**config.mk**
```make
export PLATFORM = ihp-sg13g2
export DESIGN_NAME = ntt_stream_scheduler
export DESIGN_NICKNAME = d
export VERILOG_FILES = /design/src/rtl/ntt_sched_pkg.sv /design/src/rtl/ntt_stream_scheduler_rr_arbiter.sv /design/src/rtl/ntt_stream_scheduler.sv
export SDC_FILE = /design/constraint.sdc
export NUM_CORES = 1
export LEC_CHECK = 0
export BUFFER_PORTS_ARGS = -buffer_cell sg13g2_buf_4
export CORE_UTILIZATION = 30
export CTS_CLUSTER_DIAMETER = 200
export CTS_CLUSTER_SIZE = 6
export DETAILED_ROUTE_END_ITERATION = 10
export PLACE_DENSITY = 0.47
export SYNTH_ARGS = -nofsm -noshare
export SYNTH_HDL_FRONTEND = slang
export SYNTH_SLANG_ARGS = --single-unit
```
**constraint.sdc**
```tcl
create_clock -name clk -period 1.1 [get_ports clk]
set_input_delay 0.11 -clock clk [delete_from_list [all_inputs] [get_ports clk]]
set_output_delay 0.11 -clock clk [all_outputs]
set_load 0.05 [all_outputs]
```
**src/rtl/ntt_sched_pkg.sv**
```systemverilog
// rtl/ntt_sched_pkg.sv - shared state encoding, defaults and width helper for the NTT scheduler
package ntt_sched_pkg;

  typedef enum logic [2:0] {
    IDLE,
    COLLECT,
    START,
    FEED,
    WAIT,
    DRAIN
  } state_t;

  localparam int DEF_DATA_WIDTH = 32;
  localparam int DEF_BLOCK_LEN  = 4;

  // Index width for n items, never narrower than one bit.
  function automatic int id_width(input int n);
    return (n <= 2) ? 1 : $clog2(n);
  endfunction

endpackage

```
**src/rtl/ntt_stream_scheduler_rr_arbiter.sv**
```systemverilog
// rtl/ntt_stream_scheduler_rr_arbiter.sv - round-robin pick of the first request at or after the pointer
module rr_arbiter
  import ntt_sched_pkg::*;
#(
  parameter int NUM_REQ = 2
) (
  input  logic                            enable,
  input  logic [NUM_REQ-1:0]              req,
  input  logic [id_width(NUM_REQ)-1:0]    ptr,
  output logic                            found,
  output logic [NUM_REQ-1:0]              grant,
  output logic [id_width(NUM_REQ)-1:0]    index
);

  localparam int IDW = id_width(NUM_REQ);

  always_comb begin
    int j;
    j     = 0;
    found = 1'b0;
    grant = '0;
    index = '0;
    if (enable) begin
      for (int off = 0; off < NUM_REQ; off++) begin
        j = (int'(ptr) + off) % NUM_REQ;
        if (!found && req[j]) begin
          found    = 1'b1;
          grant[j] = 1'b1;
          index    = IDW'(j);
        end
      end
    end
  end

endmodule

```
**src/rtl/ntt_stream_scheduler.sv**
```systemverilog
// rtl/ntt_stream_scheduler.sv - arbitrates requesters onto one NTT core, buffering each block so it can be fed back-to-back
module ntt_stream_scheduler
  import ntt_sched_pkg::*;
#(
  parameter int DATA_WIDTH = DEF_DATA_WIDTH,
  parameter int BLOCK_LEN  = DEF_BLOCK_LEN,
  parameter int NUM_REQ    = 2,
  parameter int TIMEOUT    = 64
) (
  input  logic                            clk,
  input  logic                            reset_n,
  input  logic [NUM_REQ-1:0]              req,
  input  logic [NUM_REQ-1:0]              req_valid,
  input  logic [NUM_REQ*DATA_WIDTH-1:0]   req_data,
  output logic [NUM_REQ-1:0]              req_ready,
  output logic [NUM_REQ-1:0]              grant,
  output logic                            ntt_start,
  output logic [DATA_WIDTH-1:0]           ntt_in_stream,
  input  logic                            ntt_ready,
  input  logic [DATA_WIDTH-1:0]           ntt_out_stream,
  output logic                            resp_valid,
  output logic [DATA_WIDTH-1:0]           resp_data,
  output logic [id_width(NUM_REQ)-1:0]    resp_id,
  output logic                            resp_last,
  output logic                            busy,
  output logic                            timeout_err
);

  localparam int IDW = id_width(NUM_REQ);
  localparam int CW  = id_width(BLOCK_LEN);
  localparam int TW  = id_width(TIMEOUT);
  localparam logic [CW-1:0]  LAST_IDX  = CW'(BLOCK_LEN - 1);
  localparam logic [TW-1:0]  LAST_TICK = TW'(TIMEOUT - 1);
  localparam logic [IDW-1:0] LAST_REQ  = IDW'(NUM_REQ - 1);

  state_t                  state, state_nx;
  logic [IDW-1:0]          owner, rr_ptr, arb_index;
  logic [NUM_REQ-1:0]      arb_grant;
  logic                    arb_found;
  logic [CW-1:0]           cnt;
  logic [TW-1:0]           tcnt;
  logic [DATA_WIDTH-1:0]   blk_buf [BLOCK_LEN];
  logic [DATA_WIDTH-1:0]   owner_data;
  logic                    accept;

  rr_arbiter #(.NUM_REQ(NUM_REQ)) u_arb (
    .enable (state == IDLE),
    .req    (req),
    .ptr    (rr_ptr),
    .found  (arb_found),
    .grant  (arb_grant),
    .index  (arb_index)
  );

  assign owner_data = req_data[int'(owner)*DATA_WIDTH +: DATA_WIDTH];
  assign accept     = (state == COLLECT) && req_valid[owner];

  always_ff @(posedge clk or negedge reset_n) begin
    if (!reset_n) state <= IDLE;
    else          state <= state_nx;
  end

  always_comb begin
    state_nx      = state;
    req_ready     = '0;
    ntt_start     = 1'b0;
    ntt_in_stream = '0;
    busy          = (state != IDLE);
    case (state)
      IDLE:    if (arb_found) state_nx = COLLECT;
      COLLECT: begin
        req_ready = grant;
        if (accept && cnt == LAST_IDX) state_nx = START;
      end
      START: begin
        ntt_start = 1'b1;
        state_nx  = FEED;
      end
      FEED: begin
        ntt_in_stream = blk_buf[cnt];
        if (cnt == LAST_IDX) state_nx = WAIT;
      end
      WAIT: begin
        if (ntt_ready)               state_nx = DRAIN;
        else if (tcnt == LAST_TICK)  state_nx = IDLE;
      end
      DRAIN:   if (cnt == LAST_IDX) state_nx = IDLE;
      default: state_nx = IDLE;
    endcase
  end

  // Drain is count-based: once the first result word shows up, the NTT streams the rest unconditionally.
  always_ff @(posedge clk or negedge reset_n) begin
    if (!reset_n) begin
      grant       <= '0;
      owner       <= '0;
      rr_ptr      <= '0;
      cnt         <= '0;
      tcnt        <= '0;
      resp_valid  <= 1'b0;
      resp_data   <= '0;
      resp_id     <= '0;
      resp_last   <= 1'b0;
      timeout_err <= 1'b0;
      for (int i = 0; i < BLOCK_LEN; i++) blk_buf[i] <= '0;
    end else begin
      resp_valid  <= 1'b0;
      resp_data   <= '0;
      resp_last   <= 1'b0;
      timeout_err <= 1'b0;
      case (state)
        IDLE: begin
          if (arb_found) begin
            grant  <= arb_grant;
            owner  <= arb_index;
            rr_ptr <= (arb_index == LAST_REQ) ? '0 : arb_index + 1'b1;
            cnt    <= '0;
          end
        end
        COLLECT: begin
          if (accept) begin
            blk_buf[cnt] <= owner_data;
            cnt          <= (cnt == LAST_IDX) ? '0 : cnt + 1'b1;
          end
        end
        START: cnt <= '0;
        FEED: begin
          cnt  <= (cnt == LAST_IDX) ? '0 : cnt + 1'b1;
          tcnt <= '0;
        end
        WAIT: begin
          if (ntt_ready) begin
            resp_valid <= 1'b1;
            resp_data  <= ntt_out_stream;
            resp_id    <= owner;
            resp_last  <= (LAST_IDX == '0);
            cnt        <= CW'(1);
          end else if (tcnt == LAST_TICK) begin
            timeout_err <= 1'b1;
            grant       <= '0;
          end else begin
            tcnt <= tcnt + 1'b1;
          end
        end
        DRAIN: begin
          resp_valid <= 1'b1;
          resp_data  <= ntt_out_stream;
          resp_id    <= owner;
          resp_last  <= (cnt == LAST_IDX);
          cnt        <= (cnt == LAST_IDX) ? '0 : cnt + 1'b1;
          if (cnt == LAST_IDX) grant <= '0;
        end
        default: ;
      endcase
    end
  end

endmodule
```
== After elaboration in Yosys (flattened, before gate mapping) ==
Cells that the tools add are included.

* Bits in registers: 179
* Bits of input ports: 103
* Output and inout port bits: 74
* Logic and storage cells: 129

* Add/subtract/negate cells: 4
* $lt $le $gt $ge: 7
* Eq/ne operators: 17
* Shift operators: 1
* Mux-type cells: 61
* Bitwise logic cells: 3
* Reductions and logical operators: 21

{| class="wikitable"
|+ Operators with widths
! operator !! count
|-
| $mux W32 || 5
|-
| $bwmux W128 || 1
|-
| $bmux W32 S2 || 1
|-
| $demux W32 S2 || 1
|-
| $pmux W32 S2 || 1
|-
| $shiftx A64 B7 Y32 || 1
|-
| $mux W1 || 24
|-
| $mux W2 || 12
|-
| $mux W3 || 6
|-
| $pmux W3 S6 || 1
|-
| $ne A2 B2 Y1 const B || 8
|-
| $mux W6 || 2
|-
| $pmux W6 S2 || 1
|-
| $pmux W2 S5 || 1
|-
| $reduce_and A5 Y1 || 2
|-
| $add A6 B1 Y6 const B || 1
|-
| $eq A3 B2 Y1 const B || 2
|-
| $eq A3 B3 Y1 const B || 2
|-
| $eq A6 B6 Y1 const B || 1
|-
| $logic_and A1 B1 Y1 || 6
|-
| $pmux W2 S3 || 1
|-
| $reduce_and A2 Y1 || 3
|-
| $reduce_bool A3 Y1 || 2
|-
| $reduce_bool A5 Y1 || 1
|-
| other kinds (23) || 28
|}

== Longest topological paths before layout ==
Gate-level depths: netlist (run 1).

* Word-level depth: 10
* Depth in mapped cells: 8
* Gate-level depth less buffers: 4

== Modules after synthesis ==
Synthesis (run 1) repeated with hierarchy kept, for this count alone.

* Cell total of the unflattened synthesis: 779
* Area total of the unflattened synthesis: 15,433.0 um^2

{| class="wikitable"
|+ By module, submodules not included
! module !! instances !! cells an instance !! area an instance (um^2) !! sequential area each (um^2)
|-
| ntt_stream_scheduler || 1 || 771 || 15,373.1 || 8,769.0
|-
| rr_arbiter || 1 || 8 || 59.9 || 0.0
|}

== Worst setup path before layout (run 1) ==
No wires, ideal clock.

* Path kind: register to output
* Start point: reg cnt[0]
* End point: out ntt_in_stream[10]
* Data arrival time: 0.939 ns
* Required time: 0.990 ns
* Slack: 0.051 ns
* Stages on the path, launching flop included: 5
* Path buffers: 2
* Cell sequence: dfrbpq_1 buf_8 buf_2 mux4_1 and2_1

* Longest elaborated chain between the ends: 5

{| class="wikitable"
|+ RTL lines
! item !! RTL line !! RTL
|-
| start: declaration || ntt_stream_scheduler.sv:40 || <nowiki>logic [CW-1:0] cnt;</nowiki>
|-
| start signal: assignment || ntt_stream_scheduler.sv:123 || <nowiki>cnt <= (cnt == LAST_IDX) ? '0 : cnt + 1'b1;</nowiki>
|-
| start signal: assignment || ntt_stream_scheduler.sv:128 || <nowiki>cnt <= (cnt == LAST_IDX) ? '0 : cnt + 1'b1;</nowiki>
|-
| start signal: assignment || ntt_stream_scheduler.sv:150 || <nowiki>cnt <= (cnt == LAST_IDX) ? '0 : cnt + 1'b1;</nowiki>
|-
| $not A2 Y3 (implied by the code) || ntt_stream_scheduler.sv:80 || <nowiki>ntt_in_stream = blk_buf[cnt];</nowiki>
|-
| $bmux W32 S2 || ntt_stream_scheduler.sv:80 ||
|-
| $mux W32 (implied by the code) (2 in a row) || ntt_stream_scheduler.sv:80 ||
|-
| $mux W32 || ntt_stream_scheduler.sv:69 || <nowiki>case (state)</nowiki>
|-
| end: declaration || ntt_stream_scheduler.sv:18 || <nowiki>output logic [DATA_WIDTH-1:0] ntt_in_stream,</nowiki>
|}

No other way between the ends. The select of a mux whose other input is x is not followed.

== Final worst setup path (run 1) ==
* Start point: reg cnt[0]
* End point: out ntt_in_stream[20]

Same word-level chain as after synthesis.

==> flow_metrics.env, run 1 <==
export IMPL_outcome="finished, violations left"
export IMPL_violations="max-fanout violations, negative setup slack"
export IMPL_power_mw=31.74
export IMPL_syn_area_per_cell_um2=19.87
export IMPL_end_kind="output pin"
export IMPL_htree_levels=5
export IMPL_globalplace_congestion=0.5109
export IMPL_cap_violations=0
export IMPL_swShare_pct=26.27
export IMPL_period_needed_ns=1.324
export IMPL_vias=6738
export IMPL_gr_usage_all_layers_pct=6.793
export IMPL_clkSlewWorstSetupHoldPaths_ns=0.03
export IMPL_setup_worst_path_start="cnt[0]$_DFFE_PN0P_"
export IMPL_worstPathMaxFanout=5
export IMPL_synth_top_area_share_pct=57.32
export IMPL_syn_to_final_growth_pct=56.24
export IMPL_seqPwrFrac_pct=41.5
export IMPL_worst_slack_ns=-0.2239
export IMPL_min_delay_start="req[1]"
export IMPL_p_comb_share_pct=38.0
export IMPL_critPathRequiredTime_ns=0.99
export IMPL_clkPwrFrac_pct=20.4
export IMPL_skew_ns=0.006352
export IMPL_yosysWarnings=1
export IMPL_max_freq_mhz=755.4
export IMPL_critPathArrivalTime_ns=1.21
export IMPL_dp_hpwl_um=26330
export IMPL_cts_root_buffer="buf_8"
export IMPL_rows=59
export IMPL_wl_per_cell_um=29.86
export IMPL_cts_sinks=179
export IMPL_fin_util_pct=47.61
export IMPL_grt_overflow=0
export IMPL_path_class="flop to output pin"
export IMPL_syn_inst=770
export IMPL_slew_limit_headroom_pct=87.48
export IMPL_rrSetupSlack_ns=-0.14
export IMPL_drc_errors=0
export IMPL_routed_via_density=5.720
export IMPL_tritoncts="built"
export IMPL_dieArea_um2=68030
export IMPL_ys_seq_elements=179
export IMPL_routed_wirelength_um=35170
export IMPL_clockBufferDepth=3
export IMPL_drv_fanout=1
export IMPL_yosysUniqueCellTypes=32
export IMPL_rsz0062_at_grt="yes"
export IMPL_ios=177
export IMPL_die_w_um=260.8
export IMPL_grt_pass1_vias=7422
export IMPL_peakVddDrop_uv=63630
export IMPL_dp_cells=1052
export IMPL_start_kind="flop"
export IMPL_grt_pass1_wl_um=53070
export IMPL_leakagePower_nw=1904
export IMPL_intPower_mw=23.40
export IMPL_final_max_slew_viol_count=0
export IMPL_drt_iter0_markers=291
export IMPL_grt_max_degree=17
export IMPL_die_h_um=260.8
export IMPL_tap_cell_count=0
export IMPL_diodes=0
export IMPL_switchingPower_mw=8.338
export IMPL_mappedNetlistArea_um2=15300
export IMPL_fillers=2826
export IMPL_r2r_start="state[2]$_DFFE_PN0P_"
export IMPL_holdWs_ns=0.03481
export IMPL_cts_buffers=49
export IMPL_port_buffer_count=176
export IMPL_ys_top_cells_by_area="dfrbpq_1 (57%), mux4_1 (8.0%), o21ai_1 (6.2%)"
export IMPL_setup_viol_count_final=163
export IMPL_final_cell_area_um2=23900
export IMPL_tightestPinTransition_ns=0.3140
export IMPL_layout_drive_gt1_share_pct=41.26
export IMPL_hold_viol_final=0
export IMPL_syn_nets=873
export IMPL_start_util_pct=30.47
export IMPL_final_cells=1178
export IMPL_placed_area_um2=18700
export IMPL_min_period_over_period_pct=120.4
export IMPL_synth_top_area_cell="dfrbpq_1"
export IMPL_synth_seq_area_share_pct=57.32
export IMPL_fin_nets=1270
export IMPL_drtAntennaViolNets=0
export IMPL_antenna_found_initial=0
export IMPL_dr_pass1_iters=4
export IMPL_clkLatencyLatePin_ns=0.37
export IMPL_hold_class="primary input to flop"
export IMPL_powerDensity_nw_per_um2=1328
export IMPL_core_area_um2=50210
-- Yosys cell counts --
cell      instances
a21o_1            3
a21oi_1          78
a221oi_1          2
a22oi_1           3
and2_1           71
and3_1            1
and4_1            1
buf_1             9
buf_2            18
buf_4             7
buf_8            28
dfrbpq_1        179
inv_1            10
mux2_1            2
mux2_2            1
mux4_1           32
nand2_1         106
nand2b_1          3
nand3_1           3
nand3b_1          2
nand4_1           5
nor2_1           46
nor2_2            2
nor2b_1          37
nor3_1            2
nor4_1            2
nor4_2            1
o21ai_1         105
or2_1             6
or3_1             3
or4_1             1
xnor2_1           1
-- state kept, by name, summed over array words and instances, names as in the netlist, 2 cells and up --
name	count
blk_buf	128
cnt	2
grant	2
resp_data	32
state	3
tcnt	6
-- power groups by stage --
stage	clock, mW	combinational, mW	sequential (mW)
2_1_floorplan	0	5.61	13.3
3_3_place_gp	0	8.82	13.2
3_5_place_dp	0	8.90	13.1
4_1_cts	6.58	11.0	13.1
5_1_grt	6.88	12.9	13.4
6_report	6.49	12.1	13.2
-- critical path, stage by stage (launching register included) --
cell      delay, ns
dfrbpq_2       0.22
buf_8          0.10
buf_16         0.07
mux4_1         0.25
and2_1         0.10
buf_8          0.09
-- final cells by class --
class	count	area, µm²	area share (%)
Inverter	10	56.25	0.2353
Clock buffer	49	1504	6.293
Multi-Input combinational cell	519	5915	24.75
Sequential cell	179	8778	36.72
Clock inverter	13	70.76	0.2960
Timing Repair Buffer	408	7579	31.71
-- logic make-up (layout without fill, tap and decap cells) --
kind of cell           Yosys count  count (layout)  synth area share, %
AO/OA/AOI/OAI                  191             191                11.50
AND/OR/NAND/NOR                292             292                15.92
XOR/XNOR                         1               1              0.09488
flip-flops                     179             179                57.32
buffers and inverters           72             480                6.831
multiplexers                    35              35                8.337
-- per-stage QoR --
step                      worst slack, ns  setup TNS [ns]
final                             -0.2239          -15.31
after global routing              -0.3217          -29.86
after CTS                         -0.2495          -11.71
after detailed placement          -0.1417          -1.349
after global placement           -0.04204         -0.7392
after floorplan                   0.05067               0
-- metal layers --
layer / routed length [µm] / up-vias / global-route usage (%) / share of wire, %
Metal5: 0 / - / 0 / 0
Metal1: - / 3617 / - / -
Metal3: 14020 / 58 / 10.12 / 40
Metal2: 20750 / 3063 / 17.86 / 59
Metal4: 406 / 0 / 0 / 1.2
-- repair_timing --
| action | in CTS | in global routing |
|---|---|---|
| endpoints found under the hold margin | 37 | 0 |
| pin swaps | 31 | 34 |
| gates resized for setup | 189 | 143 |
| hold buffers | 35 | 0 |
| setup endpoints to repair | 94 | 179 |
| setup buffers | 29 | 7 |
-- worst paths after layout --
kind                                           end  cells after the start
setup / recovery                 ntt_in_stream[20]                      5
hold / removal                grant[1]$_DFFE_PN0P_                      4
setup reg to reg           blk_buf[52]$_DFFE_PN0P_                     10
hold reg to reg            blk_buf[83]$_DFFE_PN0P_                      2
max in group asynchronous  blk_buf[88]$_DFFE_PN0P_                      5
min in group asynchronous  resp_data[14]$_DFF_PN0_                      2
-- placed cells by master, fill, tap and decap left out, types with 48 or more instances in the layout --
cell type	netlist	routed
a21oi_1	78	53
and2_1	71	60
buf_1	9	57
buf_16	0	71
buf_2	18	48
buf_4	7	150
buf_8	28	96
dfrbpq_1	179	174
nand2_1	106	67
o21ai_1	105	105
Power figures use the tool's default switching activity.
==> run 2: changes to the inputs <==
- CTS_BUF_LIST: unset -> sg13g2_buf_8
==> run 2 against run 1 <==
  * The run still ends with max-fanout violations, negative setup slack unresolved
  * Via count rose by 0.28%
  * Maximum frequency rose by 5.7%
  * Critical path depth unchanged
  * Register-to-register slack better by 0.06 ns
  * Sequential cell count is the same
  * Routed wire length is 0.85% lower
  * Power decreased by 3.8%
  * Clock power is 19% lower
  * Final area is 1.5% lower
  * Cell count increased by 0.76%
  * Setup slack improved by 0.071 ns
  * Largest cell class unchanged
==> flow_metrics.env, run 2 (same netlist as run 1, synthesis figures left out) <==
export IMPL_tightestPinTransition_ns=0.2591
export IMPL_dieArea_um2=68030
export IMPL_routed_wirelength_um=34880
export IMPL_syn_to_final_growth_pct=53.93
export IMPL_fillers=2849
export IMPL_diodes=0
export IMPL_setup_viol_count_final=102
export IMPL_vias=6757
export IMPL_grt_pass1_vias=7364
export IMPL_layout_common_cells="dfrbpq_1 (173), buf_4 (149), buf_8 (115), o21ai_1 (105), nand2_1 (73)"
export IMPL_drc_errors=0
export IMPL_outcome="finished, violations left"
export IMPL_metal2Wirelength_um=20750
export IMPL_max_freq_mhz=798.1
export IMPL_worst_slack_ns=-0.1530
export IMPL_period_needed_ns=1.253
export IMPL_cts_sinks=179
export IMPL_hold_class="primary input to async pin"
export IMPL_drtAntennaViolNets=0
export IMPL_slowest_delay_ns=0.25
export IMPL_dp_hpwl_um=26330
export IMPL_core_area_um2=50210
export IMPL_slowest_stage="mux4_1"
export IMPL_grt_pass1_wl_um=52200
export IMPL_die_w_um=260.8
export IMPL_cts_root_buffer="buf_8"
export IMPL_path_class="flop to output pin"
export IMPL_tap_cell_count=0
export IMPL_die_h_um=260.8
export IMPL_metal3_length_um=13910
export IMPL_wl_metal4_um=212
export IMPL_skew_ns=0.006357
export IMPL_violations="max-fanout violations, negative setup slack"
export IMPL_leakagePower_nw=1914
export IMPL_rows=59
export IMPL_critPathArrivalTime_ns=1.14
export IMPL_critPathRequiredTime_ns=0.99
export IMPL_final_max_slew_viol_count=0
export IMPL_slew_limit_headroom_pct=89.67
export IMPL_end_kind="output pin"
export IMPL_peakVddDrop_uv=24250
export IMPL_cts_buffers=49
export IMPL_grt_overflow=0
export IMPL_largest_reg_flops=128
export IMPL_cp_top_family="buffers and inverters"
export IMPL_powerDensity_nw_per_um2=1297
export IMPL_hold_viol_final=0
export IMPL_clkSlewWorstSetupHoldPaths_ns=0.03
export IMPL_worstPathMaxFanout=5
export IMPL_drt_iter0_markers=283
export IMPL_path_buf_inv=3
export IMPL_layout_drive_gt1_share_pct=39.68
export IMPL_port_buffer_count=176
export IMPL_gr_usage_all_layers_pct=6.677
export IMPL_cap_violations=0
export IMPL_start_kind="flop"
export IMPL_drv_fanout=1
export IMPL_rsz0062_at_grt="yes"
export IMPL_path_common_cell="buf_8"
export IMPL_top_register="blk_buf"
export IMPL_reg_top3="blk_buf (128), resp_data (32), tcnt (6)"
export IMPL_layout_commonest_cell="dfrbpq_1"
export IMPL_placed_area_um2=18700
export IMPL_ios=177
export IMPL_rrSetupSlack_ns=-0.08
export IMPL_start_util_pct=30.47
export IMPL_crit_chain="buf_8, buf_16, mux4_1, and2_1, buf_8"
export IMPL_holdWs_ns=0.04441
export IMPL_clkLatencyLatePin_ns=0.31
export IMPL_htree_levels=5
export IMPL_dr_pass1_iters=4
export IMPL_tritoncts="built"
export IMPL_fin_nets=1279
export IMPL_globalplace_congestion=0.5109
export IMPL_antenna_found_initial=0
export IMPL_routed_via_density=5.693
export IMPL_wl_per_cell_um=29.38
export IMPL_clockBufferDepth=3
export IMPL_final_cell_area_um2=23550
export IMPL_min_period_over_period_pct=113.9
export IMPL_grt_max_degree=17
run 2: cell types whose count changed in the layout (fill, tap and decap cells not counted), moves of 5 or more:
cell and change:
buf_2 -5, buf_16 -17, buf_1 +15, buf_8 +19, nand2_1 +6, nand2_2 -6
run 2: layout make-up:
type                    count  area [µm²]  share of cell area, %
multi-input cells         519        5866                  24.91
clock inverters            13       70.76                 0.3005
inverters                  10       56.25                 0.2388
repair buffers            417        7620                  32.36
flip-flops and latches    179        8780                  37.28
clock buffers              49        1156                  4.908
run 2: per-stage QoR:
stage          utilization, %  power [mW]  setup TNS [ns]  instances  setup WS [ns]
5_1_grt                 46.90       31.95          -17.20       1187        -0.2507
4_1_cts                 42.56       28.50          -6.955       1171        -0.1876
6_report                46.90       30.54          -6.454       1187        -0.1530
3_3_place_gp            37.21       21.97         -0.7392       1050       -0.04204
3_5_place_dp            37.24       22.04          -1.349       1052        -0.1417
2_1_floorplan               -       18.93               0        770        0.05067
run 2: path summary, 6_finish.rpt:
path,from,end,cells after the start
max,cnt[0]$_DFFE_PN0P_,ntt_in_stream[20],5
max in group asynchronous,reset_n,blk_buf[54]$_DFFE_PN0P_,4
min reg2reg,blk_buf[48]$_DFFE_PN0P_,blk_buf[48]$_DFFE_PN0P_,2
min,reset_n,resp_data[14]$_DFF_PN0_,1
min in group clk,ntt_ready,tcnt[0]$_DFFE_PN0P_,4
max reg2reg,cnt[0]$_DFFE_PN0P_,blk_buf[27]$_DFFE_PN0P_,8
run 2: worst register-to-register path: cells and delay by family, from the launching register on:
kind	cells	stage delay, ns
flops	1	0.22
compound gates	1	0.09
buf+inv	5	0.47
simple gates	2	0.26
run 2: routing by layer:
metal,vias to the layer above,GRT usage [%],share of wire (%)
Metal1,3639,-,-
Metal2,3078,17.42,60
Metal3,40,10.05,40
Metal4,0,0,0.61
Metal5,-,0,0
run 2: power breakdown:
group / internal, mW / total [mW] / switching (mW)
registers: 12.3 / 13.2 / 0.901
logic: 6.83 / 12.1 / 5.27
clock network: 3.30 / 5.27 / 1.97
run 2: what timing repair did:
item / in CTS / in global routing
pin swaps: 28 / 39
gates resized for setup: 92 / 223
hold endpoints to repair: 33 / 0
setup buffers: 24 / 22
hold buffers: 33 / 0
endpoints found under the setup margin: 100 / 163
==> run 3: changes to the inputs <==
- GPL_TIMING_DRIVEN: unset -> 0
- REMOVE_ABC_BUFFERS: unset -> 1
==> run 3 against run 2 <==
  * The run still ends with max-fanout violations, negative setup slack unresolved
  * Power down 4.5%
  * Maximum frequency down 5.5%
  * Routed wire length up 5.0%
  * Register-to-register slack worse by 0.15 ns
  * Critical path depth up 7
  * Sequential power about the same
  * Via count up 0.15%
  * First-iteration DRC count down 2.8%
  * Die area unchanged
  * Largest cell class unchanged
  * Highest routed layer unchanged
==> flow_metrics.env, run 3 (same netlist as run 1, synthesis figures left out) <==
export IMPL_drv_fanout=1
export IMPL_cts_buffers=49
export IMPL_hold_class="primary input to flop"
export IMPL_reg_top3="blk_buf (128), resp_data (32), tcnt (6)"
export IMPL_dp_hpwl_um=26770
export IMPL_largest_reg_flops=128
export IMPL_grt_pass1_wl_um=55080
export IMPL_drt_iter0_markers=275
export IMPL_layout_common_cells="dfrbpq_1 (173), buf_4 (156), buf_8 (147), nand2_1 (106), o21ai_1 (105)"
export IMPL_core_area_um2=50210
export IMPL_top_register="blk_buf"
export IMPL_path_common_cell="buf_8"
export IMPL_rrSetupSlack_ns=-0.23
export IMPL_min_period_over_period_pct=120.5
export IMPL_die_w_um=260.8
export IMPL_dieArea_um2=68030
export IMPL_grt_pass1_vias=7378
export IMPL_powerDensity_nw_per_um2=1329
export IMPL_gr_usage_all_layers_pct=7.126
export IMPL_clkSlewWorstSetupHoldPaths_ns=0.03
export IMPL_port_buffer_count=176
export IMPL_layout_drive_gt1_share_pct=32.98
export IMPL_peakVddDrop_uv=17110
export IMPL_slowest_stage="dfrbpq_2"
export IMPL_rsz0062_at_grt="yes"
export IMPL_worst_slack_ns=-0.2255
export IMPL_grt_overflow=0
export IMPL_tritoncts="built"
export IMPL_drtAntennaViolNets=0
export IMPL_outcome="finished, violations left"
export IMPL_min_delay_start="ntt_ready"
export IMPL_tightestPinTransition_ns=0.3143
export IMPL_skew_ns=0.01026
export IMPL_slew_limit_headroom_pct=87.47
export IMPL_vias=6767
export IMPL_wl_metal4_um=428
export IMPL_diodes=0
export IMPL_path_class="flop to flop"
export IMPL_start_util_pct=30.47
export IMPL_dp_cells=1001
export IMPL_crit_chain="buf_16, buf_2, buf_16, nor2_2, and4_1, buf_1, buf_2, buf_8, buf_8, buf_8, nor2_1, a21oi_1"
export IMPL_clkLatencyLatePin_ns=0.31
export IMPL_start_kind="flop"
export IMPL_cp_top_family="buffers and inverters"
export IMPL_die_h_um=260.8
export IMPL_r2r_start="state[2]$_DFFE_PN0P_"
export IMPL_worstPathMaxFanout=8
export IMPL_grt_max_degree=17
export IMPL_syn_to_final_growth_pct=43.33
export IMPL_tap_cell_count=0
export IMPL_cap_violations=0
export IMPL_leakagePower_nw=1975
export IMPL_max_freq_mhz=754.4
export IMPL_dr_pass1_iters=4
export IMPL_final_max_slew_viol_count=0
export IMPL_routed_wirelength_um=36610
export IMPL_drc_errors=0
export IMPL_cts_root_buffer="buf_8"
export IMPL_routed_via_density=5.920
export IMPL_layout_commonest_cell="dfrbpq_1"
export IMPL_setup_viol_count_final=181
export IMPL_slowest_delay_ns=0.20
export IMPL_wl_per_cell_um=32.03
export IMPL_setup_worst_path_start="state[2]$_DFFE_PN0P_"
export IMPL_path_buf_inv=8
export IMPL_rows=59
export IMPL_fin_nets=1235
export IMPL_critPathArrivalTime_ns=1.50
export IMPL_final_cells=1143
export IMPL_metal2Wirelength_um=20130
export IMPL_finalSetupTns_ns=-26.25
export IMPL_htree_levels=5
export IMPL_critPathRequiredTime_ns=1.28
export IMPL_violations="max-fanout violations, negative setup slack"
export IMPL_end_kind="flop"
export IMPL_antenna_found_initial=0
export IMPL_hold_viol_final=0
export IMPL_cts_sinks=179
export IMPL_metal3_length_um=16060
export IMPL_globalplace_congestion=0.5053
export IMPL_ios=177
export IMPL_period_needed_ns=1.326
export IMPL_clockBufferDepth=3
run 3: cell count changes in the layout (fill, tap and decap cells not counted), moves of 18 or more:
cell | before | now
nor2_2 | 32 | 4
nor2_1 | 16 | 44
nand2_2 | 33 | 0
buf_1 | 72 | 54
nand2_1 | 73 | 106
buf_8 | 115 | 147
buf_16 | 54 | 13
buf_2 | 43 | 19
run 3: power by group:
group | switching (mW) | internal [mW]
clock network | 2.02 | 3.30
registers | 0.775 | 12.3
logic | 5.05 | 5.74
run 3: final timing paths:
kind | endpoint | depth (start not counted)
worst min register to register | blk_buf[25]$_DFFE_PN0P_ | 2
worst min-delay path | state[2]$_DFFE_PN0P_ | 3
max in group asynchronous | resp_data[14]$_DFF_PN0_ | 5
min in group asynchronous | resp_data[6]$_DFF_PN0_ | 3
worst max register to register | blk_buf[121]$_DFFE_PN0P_ | 12
worst max-delay path | blk_buf[121]$_DFFE_PN0P_ | 12
run 3: per-stage QoR:
step / power [mW] / util, % / setup WS (ns) / area (µm²) / hold WS [ns]
after CTS: 29.02 / 43.18 / -0.3354 / 21680 / 0.03497
after global placement: 20.62 / 33.59 / -4.380 / 16860 / 0.2604
after global routing: 30.60 / 43.68 / -0.3365 / 21930 / 0.02409
final: 29.15 / 43.68 / -0.2255 / 21930 / 0.06527
after floorplan: 18.41 / - / -2.396 / 14310 / 0.1965
after detailed placement: 21.24 / 35.28 / -1.064 / 17710 / 0.2602
run 3: worst reg2reg max path, stage by stage, from the launching register on:
cell and delay, ns:
dfrbpq_2 0.20, buf_16 0.08, buf_2 0.09, buf_16 0.08
nor2_2 0.08, and4_1 0.17, buf_1 0.08, buf_2 0.08
buf_8 0.08, buf_8 0.08, buf_8 0.08, nor2_1 0.03
a21oi_1 0.06
run 3: what timing repair did:
item,4_1_cts,5_1_grt
hold buffers,33,0
gates resized for setup,299,40
setup buffers,50,8
hold endpoints to repair,33,0
setup endpoints to repair,219,216
pin swaps,17,21
run 3: cell type report:
cell class	instances	area (µm²)
clock buffers	49	1156
clock inverters	13	70.76
fillers	2962	28280
inverters	10	58.06
multi-input cells	519	5596
flip-flops and latches	179	8780
repair buffers	373	6269
run 3: per-layer routing:
metal	GRT usage [%]	part of all wire [%]	up-vias
Metal4	0	1.2	0
Metal3	11.51	44	63
Metal1	-	-	3560
Metal5	0	0	-
Metal2	17.60	55	3144
